$ cat src/rtl/asteroid_render_scheduler_pkg.sv
`default_nettype none
// +----------------------------------------------------------------------+
// | Module : asteroid_pkg                                                |
// | Brief  : Shared constants, draw-window derivation and scheduler      |
// |          state encoding for the asteroid sprite schedulers.          |
// | Rev    : 1.0  initial release                                        |
// +----------------------------------------------------------------------+
package asteroid_pkg;

  localparam int SCREEN_W    = 320;
  localparam int SCREEN_H    = 240;
  localparam int SPRITE_SIZE = 31;  // sprite edge minus one
  localparam int PIPE_LAT    = 2;   // ROM read plus draw-stage output register

  localparam int COORD_W  = 10;
  localparam int DIR_W    = 6;
  localparam int SPRITE_W = 3;

  // Draw window: every pixel address of the sprite plus the draw pipeline tail.
  function automatic int draw_cycles(input int sprite_size, input int pipe_lat);
    return (sprite_size + 1) * (sprite_size + 1) + pipe_lat;
  endfunction

  localparam int DRAW_CYCLES = draw_cycles(SPRITE_SIZE, PIPE_LAT);

  typedef enum logic [2:0] {
    ST_IDLE  = 3'd0,
    ST_FETCH = 3'd1,
    ST_EVAL  = 3'd2,
    ST_PLOT  = 3'd3,
    ST_WAIT  = 3'd4,
    ST_NEXT  = 3'd5,
    ST_DONE  = 3'd6
  } sched_state_e;

endpackage
`default_nettype wire

$ cat src/rtl/asteroid_render_scheduler_if.sv
`default_nettype none
// +----------------------------------------------------------------------+
// | Module : asteroid_render_scheduler_if                                |
// | Brief  : Slot-table read port and draw-stage request bundle.         |
// |          master = scheduler side, slave = table/draw-stage side.     |
// | Rev    : 1.0  initial release                                        |
// +----------------------------------------------------------------------+
interface asteroid_render_scheduler_if
  import asteroid_pkg::*;
#(
  parameter int SLOT_W = 3
);
  // slot table read port (data valid one cycle after slot_idx)
  logic [SLOT_W-1:0]   slot_idx;
  logic                slot_active;
  logic [COORD_W-1:0]  slot_x;
  logic [COORD_W-1:0]  slot_y;
  logic [DIR_W-1:0]    slot_dir;
  logic [SPRITE_W-1:0] slot_sprite;

  // draw-stage request
  logic                plot;
  logic [COORD_W-1:0]  x_pos;
  logic [COORD_W-1:0]  y_pos;
  logic [DIR_W-1:0]    direction;
  logic [SPRITE_W-1:0] sprite_sel;

  modport master (
    output slot_idx, plot, x_pos, y_pos, direction, sprite_sel,
    input  slot_active, slot_x, slot_y, slot_dir, slot_sprite
  );

  modport slave (
    input  slot_idx, plot, x_pos, y_pos, direction, sprite_sel,
    output slot_active, slot_x, slot_y, slot_dir, slot_sprite
  );
endinterface
`default_nettype wire

$ cat src/rtl/asteroid_render_scheduler_timer.sv
`default_nettype none
// +----------------------------------------------------------------------+
// | Module : draw_wait_timer                                             |
// | Brief  : Loadable down-counter with zero flag; holds at zero.        |
// |          Shared by the asteroid, ship and bullet schedulers.         |
// | Rev    : 1.0  initial release                                        |
// +----------------------------------------------------------------------+
module draw_wait_timer #(
  parameter int CNT_W = 11
) (
  input  wire logic             clk,
  input  wire logic             reset_n,
  input  wire logic             load,
  input  wire logic [CNT_W-1:0] load_value,
  input  wire logic             dec,
  output logic                  zero
);

  logic [CNT_W-1:0] r_count;

  // Load has priority over decrement; the count never wraps below zero.
  always_ff @(posedge clk or negedge reset_n) begin
    if (!reset_n) begin
      r_count <= '0;
    end else if (load) begin
      r_count <= load_value;
    end else if (dec && (r_count != '0)) begin
      r_count <= r_count - CNT_W'(1);
    end
  end

  assign zero = (r_count == '0);

endmodule
`default_nettype wire

$ cat src/rtl/asteroid_render_scheduler.sv
`default_nettype none
// +----------------------------------------------------------------------+
// | Module : asteroid_render_scheduler                                   |
// | Brief  : Walks the asteroid slot table once per frame tick, issues   |
// |          one plot request per visible slot and waits out the draw    |
// |          window before moving on; reports frame completion/overrun.  |
// | Rev    : 1.0  initial release                                        |
// +----------------------------------------------------------------------+
module asteroid_render_scheduler #(
  parameter int NUM_SLOTS   = 8,
  parameter int SLOT_W      = 3,
  parameter int SPRITE_SIZE = asteroid_pkg::SPRITE_SIZE,
  parameter int PIPE_LAT    = asteroid_pkg::PIPE_LAT,
  parameter int SCREEN_W    = asteroid_pkg::SCREEN_W,
  parameter int SCREEN_H    = asteroid_pkg::SCREEN_H
) (
  input  wire logic                  clk,
  input  wire logic                  reset_n,
  input  wire logic                  frame_start,
  asteroid_render_scheduler_if.master bus,
  output logic                       busy,
  output logic                       frame_done,
  output logic                       overrun
);
  import asteroid_pkg::*;

  localparam int DRAW_CYCLES = draw_cycles(SPRITE_SIZE, PIPE_LAT);
  localparam int CNT_W       = $clog2(DRAW_CYCLES);
  localparam logic [CNT_W-1:0]  c_wait_load = CNT_W'(DRAW_CYCLES - 1);
  localparam logic [SLOT_W-1:0] c_last_slot = SLOT_W'(NUM_SLOTS - 1);

  sched_state_e        r_state;
  sched_state_e        w_state_next;
  logic [SLOT_W-1:0]   r_slot_idx;
  logic [COORD_W-1:0]  r_x_pos;
  logic [COORD_W-1:0]  r_y_pos;
  logic [DIR_W-1:0]    r_direction;
  logic [SPRITE_W-1:0] r_sprite_sel;
  logic                r_frame_done;
  logic                w_visible;
  logic                w_timer_zero;

  // Only whole-sprite culling on the anchor point; pixel clipping is downstream.
  assign w_visible = bus.slot_active
                   && (bus.slot_x < COORD_W'(SCREEN_W))
                   && (bus.slot_y < COORD_W'(SCREEN_H));

  draw_wait_timer #(
    .CNT_W (CNT_W)
  ) u_wait_timer (
    .clk        (clk),
    .reset_n    (reset_n),
    .load       (r_state == ST_PLOT),
    .load_value (c_wait_load),
    .dec        (r_state == ST_WAIT),
    .zero       (w_timer_zero)
  );

  // State register.
  always_ff @(posedge clk or negedge reset_n) begin
    if (!reset_n) begin
      r_state <= ST_IDLE;
    end else begin
      r_state <= w_state_next;
    end
  end

  // Next-state logic for the slot walk.
  always_comb begin
    w_state_next = r_state;
    unique case (r_state)
      ST_IDLE:  if (frame_start) w_state_next = ST_FETCH;
      ST_FETCH: w_state_next = ST_EVAL;
      ST_EVAL:  w_state_next = w_visible ? ST_PLOT : ST_NEXT;
      ST_PLOT:  w_state_next = ST_WAIT;
      ST_WAIT:  if (w_timer_zero) w_state_next = ST_NEXT;
      ST_NEXT:  w_state_next = (r_slot_idx == c_last_slot) ? ST_DONE : ST_FETCH;
      ST_DONE:  w_state_next = ST_IDLE;
      default:  w_state_next = ST_IDLE;
    endcase
  end

  // Slot address, latched draw parameters and the end-of-pass pulse.
  always_ff @(posedge clk or negedge reset_n) begin
    if (!reset_n) begin
      r_slot_idx   <= '0;
      r_x_pos      <= '0;
      r_y_pos      <= '0;
      r_direction  <= '0;
      r_sprite_sel <= '0;
      r_frame_done <= 1'b0;
    end else begin
      r_frame_done <= (r_state == ST_DONE);
      if ((r_state == ST_NEXT) && (r_slot_idx != c_last_slot)) begin
        r_slot_idx <= r_slot_idx + SLOT_W'(1);
      end else if (r_state == ST_DONE) begin
        r_slot_idx <= '0;
      end
      // Parameters only change when a slot is accepted, so they hold through WAIT.
      if ((r_state == ST_EVAL) && w_visible) begin
        r_x_pos      <= bus.slot_x;
        r_y_pos      <= bus.slot_y;
        r_direction  <= bus.slot_dir;
        r_sprite_sel <= bus.slot_sprite;
      end
    end
  end

  assign bus.slot_idx   = r_slot_idx;
  assign bus.plot       = (r_state == ST_PLOT);
  assign bus.x_pos      = r_x_pos;
  assign bus.y_pos      = r_y_pos;
  assign bus.direction  = r_direction;
  assign bus.sprite_sel = r_sprite_sel;
  assign busy           = (r_state != ST_IDLE);
  assign frame_done     = r_frame_done;
  // A tick arriving during a pass (DONE included) is dropped but reported.
  assign overrun        = frame_start && busy;

endmodule
`default_nettype wire

$ cat src/flat_wrapper.sv
// flat-port wrapper written by rule: the top's interface ports become plain ports
module asteroid_render_scheduler_flat import asteroid_pkg::*;
#(
  parameter int NUM_SLOTS   = 8,
  parameter int SLOT_W      = 3,
  parameter int SPRITE_SIZE = asteroid_pkg::SPRITE_SIZE,
  parameter int PIPE_LAT    = asteroid_pkg::PIPE_LAT,
  parameter int SCREEN_W    = asteroid_pkg::SCREEN_W,
  parameter int SCREEN_H    = asteroid_pkg::SCREEN_H
)
  (clk, reset_n, frame_start, busy, frame_done, overrun, bus_slot_idx, bus_plot, bus_x_pos, bus_y_pos, bus_direction, bus_sprite_sel, bus_slot_active, bus_slot_x, bus_slot_y, bus_slot_dir, bus_slot_sprite);
  asteroid_render_scheduler_if #(.SLOT_W(SLOT_W)) bus_i ();
  input  wire logic clk;
  input  wire logic reset_n;
  input  wire logic frame_start;
  output logic busy;
  output logic frame_done;
  output logic overrun;
  output wire logic [$bits(bus_i.slot_idx)-1:0] bus_slot_idx;
  output wire logic [$bits(bus_i.plot)-1:0] bus_plot;
  output wire logic [$bits(bus_i.x_pos)-1:0] bus_x_pos;
  output wire logic [$bits(bus_i.y_pos)-1:0] bus_y_pos;
  output wire logic [$bits(bus_i.direction)-1:0] bus_direction;
  output wire logic [$bits(bus_i.sprite_sel)-1:0] bus_sprite_sel;
  input wire logic [$bits(bus_i.slot_active)-1:0] bus_slot_active;
  input wire logic [$bits(bus_i.slot_x)-1:0] bus_slot_x;
  input wire logic [$bits(bus_i.slot_y)-1:0] bus_slot_y;
  input wire logic [$bits(bus_i.slot_dir)-1:0] bus_slot_dir;
  input wire logic [$bits(bus_i.slot_sprite)-1:0] bus_slot_sprite;
  assign bus_slot_idx = bus_i.slot_idx;
  assign bus_plot = bus_i.plot;
  assign bus_x_pos = bus_i.x_pos;
  assign bus_y_pos = bus_i.y_pos;
  assign bus_direction = bus_i.direction;
  assign bus_sprite_sel = bus_i.sprite_sel;
  assign bus_i.slot_active = bus_slot_active;
  assign bus_i.slot_x = bus_slot_x;
  assign bus_i.slot_y = bus_slot_y;
  assign bus_i.slot_dir = bus_slot_dir;
  assign bus_i.slot_sprite = bus_slot_sprite;
  asteroid_render_scheduler #(.NUM_SLOTS(NUM_SLOTS), .SLOT_W(SLOT_W), .SPRITE_SIZE(SPRITE_SIZE), .PIPE_LAT(PIPE_LAT), .SCREEN_W(SCREEN_W), .SCREEN_H(SCREEN_H)) u_core (.clk(clk), .reset_n(reset_n), .frame_start(frame_start), .bus(bus_i), .busy(busy), .frame_done(frame_done), .overrun(overrun));
endmodule
$ cat config.mk
export PLATFORM = asap7
export DESIGN_NAME = asteroid_render_scheduler_flat
export DESIGN_NICKNAME = d
export VERILOG_FILES = /design/src/rtl/asteroid_render_scheduler_pkg.sv /design/src/rtl/asteroid_render_scheduler_if.sv /design/src/rtl/asteroid_render_scheduler_timer.sv /design/src/rtl/asteroid_render_scheduler.sv /design/src/flat_wrapper.sv
export SDC_FILE = /design/constraint.sdc
export NUM_CORES = 1
export LEC_CHECK = 0
export ABC_AREA = 1
export BUFFER_PORTS_ARGS = -buffer_cell BUFx4_ASAP7_75t_R
export CELL_PAD_IN_SITES_DETAIL_PLACEMENT = 0
export CELL_PAD_IN_SITES_GLOBAL_PLACEMENT = 1
export CORE_UTILIZATION = 46
export CORNER = WC
export CTS_CLUSTER_SIZE = 10
export DETAILED_ROUTE_END_ITERATION = 12
export PLACE_DENSITY = 0.93
export SLEW_MARGIN = 40
export SYNTH_ARGS = -nofsm -noshare
export SYNTH_HDL_FRONTEND = slang
export SYNTH_HIERARCHICAL = 1
export SYNTH_MINIMUM_KEEP_SIZE = 0
export SYNTH_SLANG_ARGS = --single-unit
$ cat constraint.sdc
# times in ps, capacitances in fF
create_clock -name clk -period 840 [get_ports clk]
set_clock_uncertainty 20 [all_clocks]
set_input_delay 42 -clock clk [delete_from_list [all_inputs] [get_ports clk]]
set_output_delay 42 -clock clk [all_outputs]
set_load 5 [all_outputs]
$ cat asap7_excerpts/config.mk
# From asap7/config.mk (excerpt)
# A value set with ?= is a default, which the design's own settings replace.
export DONT_USE_CELLS          = *x1p*_ASAP7* *xp*_ASAP7*
export DONT_USE_CELLS          += SDF* ICG*
export IO_PLACER_H             ?= M4
export IO_PLACER_V             ?= M5
export MIN_ROUTING_LAYER       ?= M2
export MIN_CLK_ROUTING_LAYER   ?= M4
export MAX_ROUTING_LAYER       ?= M7
$ cat asap7_excerpts/tech.lef
# From asap7/lef/asap7_tech_1x_201209.lef (excerpt)
LAYER M2
  TYPE ROUTING ;
  DIRECTION HORIZONTAL ;
  WIDTH 0.018 ;
  PITCH 0.045 0.036 ;
END M2
LAYER M3
  TYPE ROUTING ;
  DIRECTION VERTICAL ;
  PITCH 0.036 ;
  WIDTH 0.018 ;
END M3
LAYER M4
  TYPE ROUTING ;
  DIRECTION HORIZONTAL ;
  PITCH 0.048 ;
  WIDTH 0.024 ;
END M4
LAYER M5
  TYPE ROUTING ;
  DIRECTION VERTICAL ;
  PITCH 0.048 ;
  WIDTH 0.024 ;
END M5
LAYER M6
  TYPE ROUTING ;
  DIRECTION HORIZONTAL ;
  PITCH 0.064 ;
  WIDTH 0.032 ;
END M6
LAYER M7
  TYPE ROUTING ;
  DIRECTION VERTICAL ;
  PITCH 0.064 ;
  WIDTH 0.032 ;
  TYPE ROUTING ;
  DIRECTION VERTICAL ;
END M7
# From asap7/lef/asap7sc7p5t_28_R_1x_220121a.lef (excerpt)
SITE asap7sc7p5t
  CLASS CORE ;
  SIZE 0.054 BY 0.270 ;
END asap7sc7p5t
$ cat asap7_excerpts/setRC.tcl
# From asap7/setRC.tcl (excerpt)
# kohm/um and fF/um, for estimates until the routed wires are extracted.
set_layer_rc -layer M2 -resistance 4.62311E-02 -capacitance 1.84542E-01
set_layer_rc -layer M3 -resistance 3.63251E-02 -capacitance 1.53955E-01
set_layer_rc -layer M4 -resistance 2.03083E-02 -capacitance 1.89434E-01
set_layer_rc -layer M5 -resistance 1.93005E-02 -capacitance 1.71593E-01
set_layer_rc -layer M6 -resistance 1.18619E-02 -capacitance 1.76146E-01
set_layer_rc -layer M7 -resistance 1.25311E-02 -capacitance 1.47030E-01
set_wire_rc -signal -resistance 3.23151E-02 -capacitance 1.73323E-01
set_wire_rc -clock -resistance 5.13971E-02 -capacitance 1.44549E-01
$ cat asap7_excerpts/cells.lib
/* Parts of the Liberty data used for synthesis and timing (excerpt, values as in the source). It
   holds, for a selection of cell families, the type with the most instances after synthesis of the
   first run. It also covers part of the worst setup path after synthesis of the first run. Delay
   tables are given for some arcs of that path, cut to the rows and columns near its slews and
   loads. Where several tables fit an arc's edges, the slowest sets its delay; tables that set no
   delay on this path are left out. The other tables are samples, cut to their first index points.
   All files have the units and conditions of the first. Other cells, attributes and tables are
   omitted. */
/* asap7/lib/NLDM/asap7sc7p5t_INVBUF_RVT_SS_nldm_220122.lib.gz */
library (asap7sc7p5t_INVBUF_RVT_SS_nldm_211120) {
  delay_model : table_lookup;
  capacitive_load_unit (1,ff);
  leakage_power_unit : "1pW";
  time_unit : "1ps";
  voltage_unit : "1V";
  input_threshold_pct_fall : 50;
  input_threshold_pct_rise : 50;
  nom_temperature : 100;
  nom_voltage : 0.63;
  output_threshold_pct_fall : 50;
  output_threshold_pct_rise : 50;
  slew_lower_threshold_pct_fall : 10;
  slew_lower_threshold_pct_rise : 10;
  slew_upper_threshold_pct_fall : 90;
  slew_upper_threshold_pct_rise : 90;
  operating_conditions (PVT_0P63V_100C) {
    process : 1;
    temperature : 100;
    voltage : 0.63;
  }
  lu_table_template (delay_template_7x7_x1) {
    variable_1 : input_net_transition;
    variable_2 : total_output_net_capacitance;
  }
  cell (BUFx3_ASAP7_75t_R) {
    area : 0.08748;
    pin (Y) {
      direction : output;
      function : "A";
      timing () {
        related_pin : "A";
        timing_sense : positive_unate;
        timing_type : combinational;
        cell_fall (delay_template_7x7_x1) {
          index_1 ("20, 40, 80");
          index_2 ("5.76, 11.52");
          values ( \
            "39.1304, 49.1311", \
            "46.0787, 56.0753", \
            "57.2445, 67.4644" \
          );
        }
      }
    }
    pin (A) {
      direction : input;
      capacitance : 0.587707;
      rise_capacitance : 0.587656;
      fall_capacitance : 0.587707;
    }
  }
  cell (INVx1_ASAP7_75t_R) {
    area : 0.04374;
    leakage_power () {
      value : 707.158;
    }
    pin (Y) {
      direction : output;
      function : "!A";
      timing () {
        related_pin : "A";
        timing_sense : negative_unate;
        timing_type : combinational;
        cell_fall (delay_template_7x7_x1) {
          index_1 ("40, 80, 160");
          index_2 ("1.44, 2.88");
          values ( \
            "23.5335, 31.9242", \
            "32.2549, 44.0278", \
            "43.8698, 60.0924" \
          );
        }
      }
    }
    pin (A) {
      direction : input;
      capacitance : 0.578766;
      rise_capacitance : 0.578766;
      fall_capacitance : 0.578112;
    }
  }
}
/* asap7/lib/NLDM/asap7sc7p5t_OA_RVT_SS_nldm_211120.lib.gz */
library (asap7sc7p5t_OA_RVT_SS_nldm_211120) {
  lu_table_template (delay_template_7x7_x1) {
    variable_1 : input_net_transition;
    variable_2 : total_output_net_capacitance;
  }
  cell (OAI21x1_ASAP7_75t_R) {
    area : 0.11664;
    leakage_power () {
      value : 1909.21;
    }
    pin (Y) {
      direction : output;
      function : "(!A1 * !A2) + (!B)";
      timing () {
        related_pin : "B";
        timing_sense : negative_unate;
        timing_type : combinational;
        when : "(!A1 * A2)";
        cell_fall (delay_template_7x7_x1) {
          index_1 ("40, 80, 160");
          index_2 ("0.72, 1.44");
          values ( \
            "21.2404, 25.5968", \
            "27.8851, 33.9448", \
            "37.1255, 45.199" \
          );
        }
      }
    }
    pin (A1) {
      direction : input;
      capacitance : 1.02824;
      rise_capacitance : 1.02824;
      fall_capacitance : 1.01848;
    }
    pin (A2) {
      direction : input;
      capacitance : 0.874367;
      rise_capacitance : 0.874367;
      fall_capacitance : 0.872499;
    }
    pin (B) {
      direction : input;
      capacitance : 1.16756;
      rise_capacitance : 1.16664;
      fall_capacitance : 1.16756;
    }
  }
}
/* asap7/lib/NLDM/asap7sc7p5t_SEQ_RVT_SS_nldm_220123.lib */
library (asap7sc7p5t_SEQ_RVT_SS_nldm_220123) {
  lu_table_template (delay_template_7x7) {
    variable_1 : input_net_transition;
    variable_2 : total_output_net_capacitance;
  }
  power_lut_template (passive_power_template_7x1) {
    variable_1 : input_transition_time;
  }
  cell (DFFASRHQNx1_ASAP7_75t_R) {
    area : 0.37908;
    leakage_power () {
      value : 4004.39;
    }
    pin (QN) {
      direction : output;
      function : "IQN";
      timing () {
        related_pin : "CLK";
        timing_sense : non_unate;
        timing_type : rising_edge;
        cell_fall (delay_template_7x7) {
          index_1 ("5, 10, 20");
          index_2 ("1.44, 2.88, 5.76");
          values ( \
            "89.6984, 103.894, 124.444", \
            "91.5516, 105.75, 126.286", \
            "95.2297, 109.433, 129.978" \
          );
        }
      }
    }
    pin (CLK) {
      direction : input;
      capacitance : 0.433982;
      rise_capacitance : 0.433982;
      fall_capacitance : 0.433396;
      internal_power () {
        when : "(!D * !RESETN * !SETN * !QN)";
        rise_power (passive_power_template_7x1) {
          index_1 ("5, 10, 20");
          values ( \
            "0.212268, 0.210696, 0.208206" \
          );
        }
      }
    }
    pin (D) {
      direction : input;
      capacitance : 0.527811;
      rise_capacitance : 0.527811;
      fall_capacitance : 0.521693;
    }
    pin (RESETN) {
      direction : input;
      capacitance : 0.704025;
      rise_capacitance : 0.704025;
      fall_capacitance : 0.701066;
    }
    pin (SETN) {
      direction : input;
      capacitance : 1.02641;
      rise_capacitance : 1.02641;
      fall_capacitance : 1.0259;
    }
    ff (IQN,IQNN) {
      clear : "!SETN";
      clocked_on : "CLK";
      next_state : "!D";
      preset : "!RESETN";
    }
  }
}
Cells and area after synthesis of the first run, for the excerpt's cell types
instances and area
  library cell                   number  total area (µm²)
  INVx1                          52      2.274
  DFFASRHQNx1                    47      17.817
  OAI21x1                        47      5.482
  BUFx3                          1       0.087
  types not in the excerpt (29)  169     20.674
  total                          316     46.335

Cell delays on the worst setup path before layout of the first run
Ideal clock, no wire load.

launch
  kind = register to register
  launch clock arrival = 0.0 ps

arc by arc
  library cell  timing arc  edge in and out  input transition (ps)  output load (fF)  arc delay (ps)  arrival at the output (ps)
  DFFASRHQNx1   CLK to QN   rise to fall     0.0                    2.61              99.4            99.4
  INVx1         A to Y      fall to rise     57.3                   2.38              38.5            137.9
  AND3x1        A to Y      rise to rise     47.9                   6.90              86.5            224.4
  INVx1         A to Y      rise to fall     105.0                  2.40              44.7            269.0
  BUFx2         A to Y      fall to fall     48.4                   9.73              64.9            333.9
  BUFx3         A to Y      fall to fall     55.0                   10.77             59.0            393.0
  NAND3x1       C to Y      fall to rise     43.1                   1.17              37.2            430.2
  OAI21x1       B to Y      rise to fall     40.8                   0.52              20.2            450.3

at the end point
  arrival = 450.3 ps
  data required time = 806.1 ps
  path slack = 355.8 ps

==> summary.md, run 1 <==
| Metric | Value |
|---|---|
| Core ar. | `97.1 um^2` |
| Top-level I/O count | `69` |
| Fin Hold WS | `roughly 4 ps` |
| Worst setup margin | `298 ps` |
| Initial Util | `between 40% and 50%` |
| Net Sw Frac | `between 40% and 50%` |
| # diodes | `0` |
| Unrepaired setup endpoints after global routing | `no` |
| Fmax | `1840 MHz` |
| Rel. slew slack | `between 40% and 50%` |
| Top-count cell post-synth | `INVx1` |
| Type of origin of the critical path | `flop` |
| Sequential-to-total area share from yosys stat | `between 30% and 40%` |
| Total Power Consumption | `approximately 0.28 mW` |
| Routed vias/inst | `5.64` |
| IO Port Bufs | `68` |
| Share of cells above drive strength 1 | `40.3%` |
| Syn Area/Cell | `approximately 0.15 um^2` |
| Min-Delay Path Class | `in -> reg` |
| Peak supply drop | `0.00153 V` |
| Hold Violations, Final | `0` |
| Area of the die | `~140 um^2` |
| Vias | `around 3,200` |
| Status | `completed` |
| Cell taking the most area after synthesis | `DFFASRHQNx1` |
| Inserted Clock Buffers | `5` |
| Max-cap violations | `0` |
| CTS Buffer Depth | `2` |
| Mapped cell area | `approximately 46 um^2` |
| FP Rows | `36` |
| Max Slew Vio Count | `0` |
| Buf/Inv on CP | `3` |
| Final Cell Area | `between 60 and 70 um^2` |
| Critical path's slowest cell | `DFFASRHQNx1` |
| Vias in the first global route | `3,325` |
| Final net count | `approximately 530` |
| Synth cell count leaders | `52 x INVx1, 47 x DFFASRHQNx1, 47 x OAI21x1` |
| First DRT Iteration DRCs | `73` |
| Post-DRT Antenna Nets | `0` |
| Largest net degree at the start of global routing | `48` |
| Leakage power | `around 680 nW` |
| Mapped Cells | `roughly 320` |
| Grt ovf | `0` |
| CTS root buf | `BUFx2` |
| WS Path Type | `reg -> reg` |
| CP max stage delay | `approximately 130 ps` |
| WP data required | `875 ps` |
| Cell variety after synth | `33` |
| Area growth syn-to-layout | `33.8%` |
| Endpoints failing setup | `0` |
| PwrDens | `roughly 4500 nW/um^2` |
| Crit share post-route | `between 60 and 70%` |
| Worst Path Max Fanout | `13` |
| Clock sink total | `47` |
| Drt total wl | `slightly above 800 um` |
| Ys async rst share | `100%` |
| Die Wd | `12.0 um` |
| Dpl ws | `309 ps` |
| FF+latch count, synth | `47` |
| Crit path max-delay family | `simple AND/OR/NAND/NOR gates` |
| Worst-Margin Slew | `about 180 ps` |
| First drt pass iteration count | `2` |
| CTS tree | `done` |
| Worst EP arrival | `about 580 ps` |
| Synth Warn # | `34` |
| Min Tclk post-route | `542 ps` |
| Global Route Usage Sum | `7.22%` |
| CTS clk-pin slew, worst paths | `67 ps` |
| Final Util | `63.8%` |
| Pint | `0.148 mW` |
| Drt drc | `0` |
| Cells after DPL | `approximately 510` |
| Setup TNS | `0 ps` |
| Setup bufs post-CTS | `0` |
| Critical Path End Type | `flop` |
| Power share of the combinational group | `between 60% and 70%` |
| Routability cong. | `between 0.5 and 0.6` |
| Synth Flop Type | `DFFASRHQNx1` |
| Sequential share of power | `approximately 29%` |
| Clk pwr share | `about 8.4%` |
| Clk Latency, worst-skew pair | `roughly 83 ps` |
| Crit-path cells | `INVx1, AND3x1, INVx2, BUFx6f, AND2x2, OAI21x1` |
| Post-route insts no fill | `571` |
| DP Area | `roughly 57 um^2` |
| Switch Pwr | `between 0.1 and 0.15 mW` |
| Main area contributors after synthesis | `DFFASRHQNx1 38%, NAND3x1 13%, OAI21x1 12%` |
| CTS H-tree depth | `2` |
| Post-synth top area share | `38.5%` |
| Per-cell routed wire length | `about 1.4 um` |
| Detailed placement HPWL | `a little over 600 um` |
| Die Y | `between 10 and 15 um` |
| First-pass GRT wire length | `1440 um` |
[per-layer routing]
| layer | vias up | GRT usage [%] | wire, um |
|---|---|---|---|
| M1 | 1295 | - | - |
| M2 | 1752 | 15.6 | 297 |
| M3 | 124 | 14.7 | 424 |
| M4 | 47 | 2.44 | 60 |
| M5 | 0 | 2.53 | 40 |
| M6 | 0 | 0 | 0 |
| M7 | - | 0 | 0 |
[layout by cell type, fill, tap and decap left out, drive strengths merged, types with 5 or more instances in the layout]
master	count
AO21	7
NAND2	49
TIELO	9
INV	58
TIEHI	49
AND2	11
NAND3	37
NOR2	15
OA21	5
BUF	141
OAI21	47
AND3	5
DFFASRHQN	47
[cell type report]
cell class / instances / area [um^2]
Clock buffer: 6 / 0.437
Fill cell: 497 / 35.1
Clock inverter: 2 / 0.146
Tap cell: 72 / 2.10
Inverter: 56 / 2.57
Timing Repair Buffer: 135 / 12.6
Tie cell: 58 / 2.54
Multi-Input combinational cell: 195 / 23.8
Sequential cell: 47 / 17.8
[cell families after synthesis]
logic type | Yosys count | share of synthesized area, %
simple gates | 125 | 33.7
buf+inv | 71 | 9.97
other cells | 3 | 0.283
compound gates | 67 | 16.6
xor+xnor | 3 | 1.04
flops | 47 | 38.5
[worst register-to-register path: stages (launching register included)]
cell and delay [ps]:
DFFASRHQNx1 125, INVx1 43, AND3x1 113, INVx2 61, BUFx6f 51, AND2x2 68
OAI21x1 32
[registers in the layout, indices dropped and copies added (netlist names)]
name and count:
u_core/bus.y_pos 10, u_core/frame_done 1, u_core/bus.direction 6, u_core/bus.slot_idx 3, u_core/bus.sprite_sel 3, u_core/u_wait_timer/r_count 11, u_core/bus.x_pos 10, u_core/r_state 3
[repair_timing]
item                       CTS  global route
hold buffers                51             4
hold endpoints to repair    74             4
setup endpoints to repair    0             0
[worst paths after layout]
path / start / slack [ps] / to / cells past startpoint
max: u_core/r_state[0] / 298 / u_core/u_wait_timer/r_count[9] / 6
min: bus_slot_y[4] / 4 / u_core/bus.y_pos[4] / 4
max reg2reg: u_core/r_state[0] / 298 / u_core/u_wait_timer/r_count[9] / 6
min reg2reg: u_core/u_wait_timer/r_count[10] / 61 / u_core/u_wait_timer/r_count[10] / 1
max in group asynchronous: reset_n / 745 / u_core/bus.y_pos[4] / 4
min in group asynchronous: reset_n / 9 / u_core/bus.x_pos[6] / 4
[power by group through the flow]
| stage | registers, mW | clock network, mW | logic [mW] |
|---|---|---|---|
| final | 0.0804 | 0.0236 | 0.177 |
| after global routing | 0.0818 | 0.0250 | 0.186 |
| after CTS | 0.0805 | 0.0237 | 0.178 |
| after detailed placement | 0.0820 | 0 | 0.174 |
| after global placement | 0.0814 | 0 | 0.168 |
| after floorplan | 0.0803 | 0 | 0.142 |
(Power assumes the default switching activity.)
==> inputs of run 2 (changes only) <==
--- a/config.mk
+++ b/config.mk
@@ -9,11 +9,11 @@
 export BUFFER_PORTS_ARGS = -buffer_cell BUFx4_ASAP7_75t_R
 export CELL_PAD_IN_SITES_DETAIL_PLACEMENT = 0
 export CELL_PAD_IN_SITES_GLOBAL_PLACEMENT = 1
-export CORE_UTILIZATION = 46
+export CORE_UTILIZATION = 41
 export CORNER = WC
 export CTS_CLUSTER_SIZE = 10
 export DETAILED_ROUTE_END_ITERATION = 12
-export PLACE_DENSITY = 0.93
+export PLACE_DENSITY = 0.89
 export SLEW_MARGIN = 40
 export SYNTH_ARGS = -nofsm -noshare
 export SYNTH_HDL_FRONTEND = slang
==> constraint.sdc (replaced) <==
# times in ps, capacitances in fF
create_clock -name clk -period 480 [get_ports clk]
set_clock_uncertainty 20 [all_clocks]
set_input_delay 24 -clock clk [delete_from_list [all_inputs] [get_ports clk]]
set_output_delay 24 -clock clk [all_outputs]
set_load 5 [all_outputs]
==> run 2 against run 1 <==
Effect of this change: combinational power rose by 76%; die area rose by 10%; critical path depth fell by 2; worst hold slack improved by 1.2 ps; via count rose by 5.1%; design area rose by 2.6%; sequential power rose by 74%; core utilization fell by 6.8 points; wire length rose by 8.9%; largest power group unchanged.
==> summary.md, run 2 (same netlist as run 1, synthesis figures left out) <==
| Metric | Value |
|---|---|
| Share of cells above drive strength 1 | `43.2% (+2.9 points)` |
| Vias | `3,383 (+5.1%)` |
| Status | `completed` |
| Area of the die | `160 um^2 (+10%)` |
| R2R setup slack | `47 ps (-251 ps)` |
| Rel. slew slack | `49.6% (+4.6 points)` |
| Fin Hold WS | `5.25 ps (+1.24 ps)` |
| Hold Violations, Final | `0 (unchanged)` |
| Top-level I/O count | `69 (unchanged)` |
| Inserted Clock Buffers | `5 (unchanged)` |
| Critical Path End Type | `output port` |
| WS Path Type | `reg -> out` |
| Fill cells | `551 (+11%)` |
| Routed vias/inst | `5.63 (-0.12%)` |
| CTS H-tree depth | `2 (unchanged)` |
| Hold Crit Depth | `5 (+1)` |
| Area growth syn-to-layout | `37.2%` |
| First-pass GRT wire length | `1490 um (+3.7%)` |
| Max Slew Vio Count | `0 (unchanged)` |
| First drt pass iteration count | `3 (+1)` |
| IO Port Bufs | `68 (unchanged)` |
| Post-DRT Antenna Nets | `0 (unchanged)` |
| Reg2reg path depth | `6 (unchanged)` |
| CTS Buffer Depth | `2 (unchanged)` |
| CTS clk-pin slew, worst paths | `74 ps (+7 ps)` |
| Vias in the first global route | `3,274 (-1.5%)` |
| Commonest non-fill, non-tap cell in the layout | `BUFx2` |
| Routability cong. | `0.563 (+4.9%)` |
| CTS root buf | `BUFx2` |
| Min Tclk post-route | `460 ps` |
| RR Startpoint | `u_core/r_state[2]` |
| Post-route insts no fill | `601 (+5.3%)` |
| Worst Path Max Fanout | `12 (-1)` |
| # diodes | `0 (unchanged)` |
| Die Y | `12.6 um (+4.9%)` |
| Drt total wl | `896 um (+8.9%)` |
| Worst hold start | `bus_slot_x[5]` |
| Top reg by flops | `u_core/u_wait_timer/r_count` |
| Largest net degree at the start of global routing | `48 (unchanged)` |
| Min-Delay Path Class | `in -> reg` |
| Hold EP | `u_core/bus.x_pos[5]` |
| Leakage power | `688 nW (+1.4%)` |
| PwrDens | `7760 nW/um^2 (+71%)` |
| First DRT Iteration DRCs | `75 (+2.7%)` |
| Total Power Consumption | `0.494 mW (+75%)` |
| Fmax | `2170 MHz` |
| WP data required | `436 ps (-439 ps)` |
| Setup TNS | `0 ps (unchanged)` |
| Clock sink total | `47 (unchanged)` |
| Max-cap violations | `0 (unchanged)` |
| Drt drc | `0 (unchanged)` |
| Worst setup margin | `19.5 ps (-278 ps)` |
| Dpl ws | `61.0 ps (-248 ps)` |
| Cells after DPL | `514 (+1.2%)` |
| FP Rows | `39 (+8.3%)` |
| Commonest cells after routing, fill and taps aside | `89 x BUFx2, 68 x BUFx4, 51 x INVx1, 49 x TIEHIx1` |
| Final net count | `555 (+4.5%)` |
| Critical path's slowest cell | `DFFASRHQNx1` |
| Initial Util | `41.6% (-6.1 points)` |
| Detailed placement HPWL | `625 um (+0.61%)` |
| Die Wd | `12.6 um (+4.9%)` |
| Global Route Usage Sum | `6.93% (-0.28 points)` |
| Per-cell routed wire length | `1.49 um (+3.4%)` |
| Max reg flops | `11 (unchanged)` |
| Reg-to-Reg End | `u_core/u_wait_timer/r_count[7]` |
| CP max stage delay | `110 ps (-16 ps)` |
| Grt ovf | `0 (unchanged)` |
| Clk Latency, worst-skew pair | `89 ps (+5 ps)` |
| Type of origin of the critical path | `flop` |
| Endpoints failing setup | `0 (unchanged)` |
| CTS tree | `done` |
| Worst EP arrival | `416 ps (-161 ps)` |
| Peak supply drop | `0.00406 V (+170%)` |
| Worst-Margin Slew | `161 ps (-14.8 ps)` |
| Crit-path cells | `INVx1, AND3x2, BUFx2, BUFx4` |
| Crit share post-route | `a little over nine tenths` |
| Core ar. | `111 um^2 (+15%)` |
==> run 2: cell types whose count changed in the layout (fill, tap and decap cells not counted), sizes merged <==
cell	change
BUF	+23
INV	+1
==> run 2: per-stage QoR <==
step | cell area [um^2] | utilization (%)
after detailed placement | 57.1 | 51.2
after global placement | 56.7 | 50.9
after floorplan | 48.8 | -
after global routing | 63.6 | 57.0
final | 63.6 | 57.0
after CTS | 62.4 | 56.0
==> run 2: critical path: cells and delay by family, from the launching register on <==
family | cells | cell delay, ps
buffers and inverters | 3 | 163
flip-flops | 1 | 110
AND/OR/NAND/NOR | 1 | 54
==> run 2: cell type report <==
type	count	area (um^2)	share of cell area [%]
Clock buffer	5	0.365	0.573
Clock inverter	3	0.233	0.367
Inverter	56	2.57	4.04
Multi-Input combinational cell	195	23.8	37.4
Sequential cell	47	17.8	28.0
Tap cell	78	2.27	3.58
Tie cell	58	2.54	3.99
Timing Repair Buffer	159	14.0	22.0
==> run 2: routing by layer <==
layer	track usage [%]	vias to the layer above	wire (um)
M1	-	1343	-
M2	15.4	1837	338
M3	13.7	161	450
M4	2.81	42	75
M5	2.06	0	30
M6	0	0	0
M7	0	-	0
==> run 2: power breakdown <==
part	total (mW)	switching, mW	internal [mW]
logic	0.311	0.180	0.130
clock network	0.0427	0.0318	0.0109
registers	0.140	0.0232	0.116
total	0.494	0.235	0.258
==> run 2: timing repair <==
item	CTS	global route
setup buffers	1	4
hold buffers	62	12
hold endpoints to repair	74	12
endpoints found under the setup margin	1	1
==> run 2: how the worst max path moves through the flow <==
stage                                     endpoint         startpoint  cells past startpoint  slack (ps)
floorplan           u_core/u_wait_timer/r_count[0]  u_core/r_state[0]                      7          22
global placement               u_core/bus.x_pos[4]  u_core/r_state[1]                      5          66
detailed placement  u_core/u_wait_timer/r_count[1]  u_core/r_state[2]                      6          61
CTS                                       bus_plot  u_core/r_state[1]                      4           7
global route                              bus_plot  u_core/r_state[1]                      4          -2
finish                                    bus_plot  u_core/r_state[0]                      4          20
==> inputs of run 3 (changes only) <==
--- a/config.mk
+++ b/config.mk
@@ -5,15 +5,14 @@
 export SDC_FILE = /design/constraint.sdc
 export NUM_CORES = 1
 export LEC_CHECK = 0
-export ABC_AREA = 1
 export BUFFER_PORTS_ARGS = -buffer_cell BUFx4_ASAP7_75t_R
 export CELL_PAD_IN_SITES_DETAIL_PLACEMENT = 0
 export CELL_PAD_IN_SITES_GLOBAL_PLACEMENT = 1
-export CORE_UTILIZATION = 41
+export CORE_UTILIZATION = 39
 export CORNER = WC
 export CTS_CLUSTER_SIZE = 10
 export DETAILED_ROUTE_END_ITERATION = 12
-export PLACE_DENSITY = 0.89
+export PLACE_DENSITY = 0.88
 export SLEW_MARGIN = 40
 export SYNTH_ARGS = -nofsm -noshare
 export SYNTH_HDL_FRONTEND = slang
==> run 3 against run 2 <==
Effect of this change: register-to-register slack got worse by 2 ps; core utilization is 2.1 points lower; largest cell class is now flip-flops and latches; sequential power rose by 21%; first-iteration DRC count is 4.0% higher.
==> summary.md, run 3 <==
| Metric | Value |
|---|---|
| Status | `completed` |
| Ys async rst share | `100% (unchanged)` |
| Max Slew Vio Count | `0 (unchanged)` |
| Final net count | `463 (-17%)` |
| Area growth syn-to-layout | `38.8%` |
| Clk Latency, worst-skew pair | `84 ps (-5 ps)` |
| Share of cells above drive strength 1 | `47.1% (+3.9 points)` |
| Worst EP arrival | `408 ps (-9 ps)` |
| CTS tree | `done` |
| Routed vias/inst | `5.83 (+3.6%)` |
| Fin Hold WS | `8.52 ps (+3.27 ps)` |
| Post-synth top area share | `47.4% (+9.0 points)` |
| FP Rows | `36 (-7.7%)` |
| First drt pass iteration count | `3 (unchanged)` |
| Worst-Margin Slew | `145 ps (-16.1 ps)` |
| FF+latch count, synth | `47 (unchanged)` |
| Top reg by flops | `u_core/u_wait_timer/r_count` |
| Clock sink total | `47 (unchanged)` |
| Top-level I/O count | `69 (unchanged)` |
| WP data required | `436 ps (about the same)` |
| Cell variety after synth | `34 (+3.0%)` |
| Global Route Usage Sum | `6.75% (-0.18 points)` |
| Mapped Cells | `262 (-17%)` |
| Synth Flop Type | `DFFASRHQNx1` |
| Cell taking the most area after synthesis | `DFFASRHQNx1` |
| Per-cell routed wire length | `1.51 um (+1.6%)` |
| Routability cong. | `0.565 (+0.37%)` |
| Max-cap violations | `0 (unchanged)` |
| Die Y | `11.8 um (-6.5%)` |
| Syn Area/Cell | `0.143 um^2 (-2.2%)` |
| Fmax | `2210 MHz (+1.9%)` |
| Unrepaired setup endpoints after global routing | `no` |
| CTS root buf | `BUFx2` |
| WS Path Type | `reg -> out` |
| CTS H-tree depth | `2 (unchanged)` |
| Sequential-to-total area share from yosys stat | `47.4% (+9.0 points)` |
| Drt total wl | `762 um (-15%)` |
| Setup TNS | `0 ps (unchanged)` |
| Fill cells | `481 (-13%)` |
| Inserted Clock Buffers | `5 (unchanged)` |
| Initial Util | `39.5% (-2.0 points)` |
| Area of the die | `140 um^2 (-12%)` |
| Largest net degree at the start of global routing | `48 (unchanged)` |
| Endpoints failing setup | `0 (unchanged)` |
| # diodes | `0 (unchanged)` |
| First DRT Iteration DRCs | `78 (+4.0%)` |
| Max reg flops | `11 (unchanged)` |
| Commonest non-fill, non-tap cell in the layout | `BUFx4` |
| Top-count cell post-synth | `DFFASRHQNx1` |
| Worst Path Max Fanout | `14 (+2)` |
| Min Tclk post-route | `452 ps (-8.65 ps)` |
| Die Wd | `11.8 um (-6.5%)` |
| Synth cell count leaders | `47 x DFFASRHQNx1, 41 x INVx1, 30 x OR3x1` |
| PwrDens | `9730 nW/um^2 (+25%)` |
| Critical Path End Type | `output port` |
| Commonest cells after routing, fill and taps aside | `68 x BUFx4, 62 x BUFx2, 49 x TIEHIx1, 47 x DFFASRHQNx1, 41 x INVx1` |
| Hold Violations, Final | `0 (unchanged)` |
| Min-Delay Path Class | `in -> reg` |
| Drt drc | `0 (unchanged)` |
| Detailed placement HPWL | `531 um (-15%)` |
| Core ar. | `95.0 um^2 (-15%)` |
| Synth Warn # | `34 (unchanged)` |
| IO Port Bufs | `68 (unchanged)` |
| First-pass GRT wire length | `1220 um (-18%)` |
| Peak supply drop | `0.00249 V (-39%)` |
| Vias in the first global route | `2,693 (-18%)` |
| Mapped cell area | `37.6 um^2 (-19%)` |
| Grt ovf | `0 (unchanged)` |
| CTS Buffer Depth | `2 (unchanged)` |
| Leakage power | `545 nW (-21%)` |
| CTS clk-pin slew, worst paths | `68 ps (-6 ps)` |
| Main area contributors after synthesis | `DFFASRHQNx1 47%, OA21x2 7.6%, OR3x1 7.0%` |
| Vias | `2,932 (-13%)` |
| Rel. slew slack | `54.6% (+5.0 points)` |
| Crit share post-route | `94.1% (-1.8 points)` |
| Post-DRT Antenna Nets | `0 (unchanged)` |
| Type of origin of the critical path | `flop` |
==> run 3: changes by cell type in the layout (fill, tap and decap cells not counted), sizes merged, moves of 13 or more <==
cell and delta:
OA21 +23, NOR2 -13, BUF -31, OAI21 -40
NAND3 -35, INV -13, OR3 +28, NAND2 -39
==> run 3: worst paths after layout <==
path	from	end	cells after the start	slack, ps
max	u_core/r_state[2]	bus_plot	4	28
min in group asynchronous	reset_n	u_core/bus.y_pos[7]	5	13
min reg2reg	u_core/bus.y_pos[9]	u_core/bus.y_pos[9]	2	78
max in group asynchronous	reset_n	u_core/bus.x_pos[9]	5	379
max reg2reg	u_core/r_state[2]	u_core/u_wait_timer/r_count[5]	6	45
min	bus_slot_dir[2]	u_core/bus.direction[2]	4	9
==> run 3: worst max-delay path, cell delays in order, from the launching register on <==
cell,delay (ps)
DFFASRHQNx1,111
BUFx2,54
AND3x2,52
BUFx3,46
BUFx4,56
==> run 3: cell type report <==
| type | count | area, um^2 | share of cell area (%) |
|---|---|---|---|
| Sequential cell | 47 | 17.8 | 34.2 |
| Multi-Input combinational cell | 147 | 15.6 | 29.9 |
| Timing Repair Buffer | 127 | 11.3 | 21.7 |
| Tie cell | 58 | 2.54 | 4.86 |
| Tap cell | 72 | 2.10 | 4.03 |
| Inverter | 44 | 2.01 | 3.86 |
| Clock buffer | 6 | 0.569 | 1.09 |
| Clock inverter | 2 | 0.175 | 0.335 |
==> run 3: kinds of logic (layout without fill, tap and decap cells) <==
kind of cell,Yosys count,count (layout),share of synthesized area [%]
and+or+nand+nor,88,88,23.1
buffers and inverters,65,179,10.7
AOI/OAI and AO/OA,58,58,18.0
DFF,47,47,47.4
other,3,58,0.349
xor gates and xnor gates,1,1,0.427
==> run 3: power breakdown <==
part | switching (mW) | total (mW) | internal [mW]
clock | 0.0304 | 0.0477 | 0.0173
sequential | 0.0237 | 0.170 | 0.146
combinational | 0.152 | 0.290 | 0.137
==> run 3: what timing repair did <==
action                                  CTS  global route
endpoints found under the setup margin    1             1
hold buffers                             31            13
hold endpoints to repair                 73            13
setup buffers                             1             2
==> run 3: per-stage QoR <==
stage / cell area [um^2] / util, % / power [mW] / setup slack (ps) / instances
2_1_floorplan: 40.0 / - / 0.388 / 5.91 / 317
3_3_place_gp: 47.9 / 50.4 / 0.452 / 45.5 / 448
3_5_place_dp: 47.9 / 50.4 / 0.454 / 41.3 / 448
4_1_cts: 51.0 / 53.7 / 0.505 / 0.693 / 488
5_1_grt: 52.2 / 54.9 / 0.526 / 6.92 / 503
6_report: 52.2 / 54.9 / 0.507 / 28.2 / 503
==> run 3: per-layer routing <==
metal  vias up  wire, um  track usage (%)
M1        1148         -                -
M2        1594       279             14.2
M3         157       366             13.2
M4          33        90             4.13
M5           0        25             1.78
M6           0         0                0
M7           -         0                0
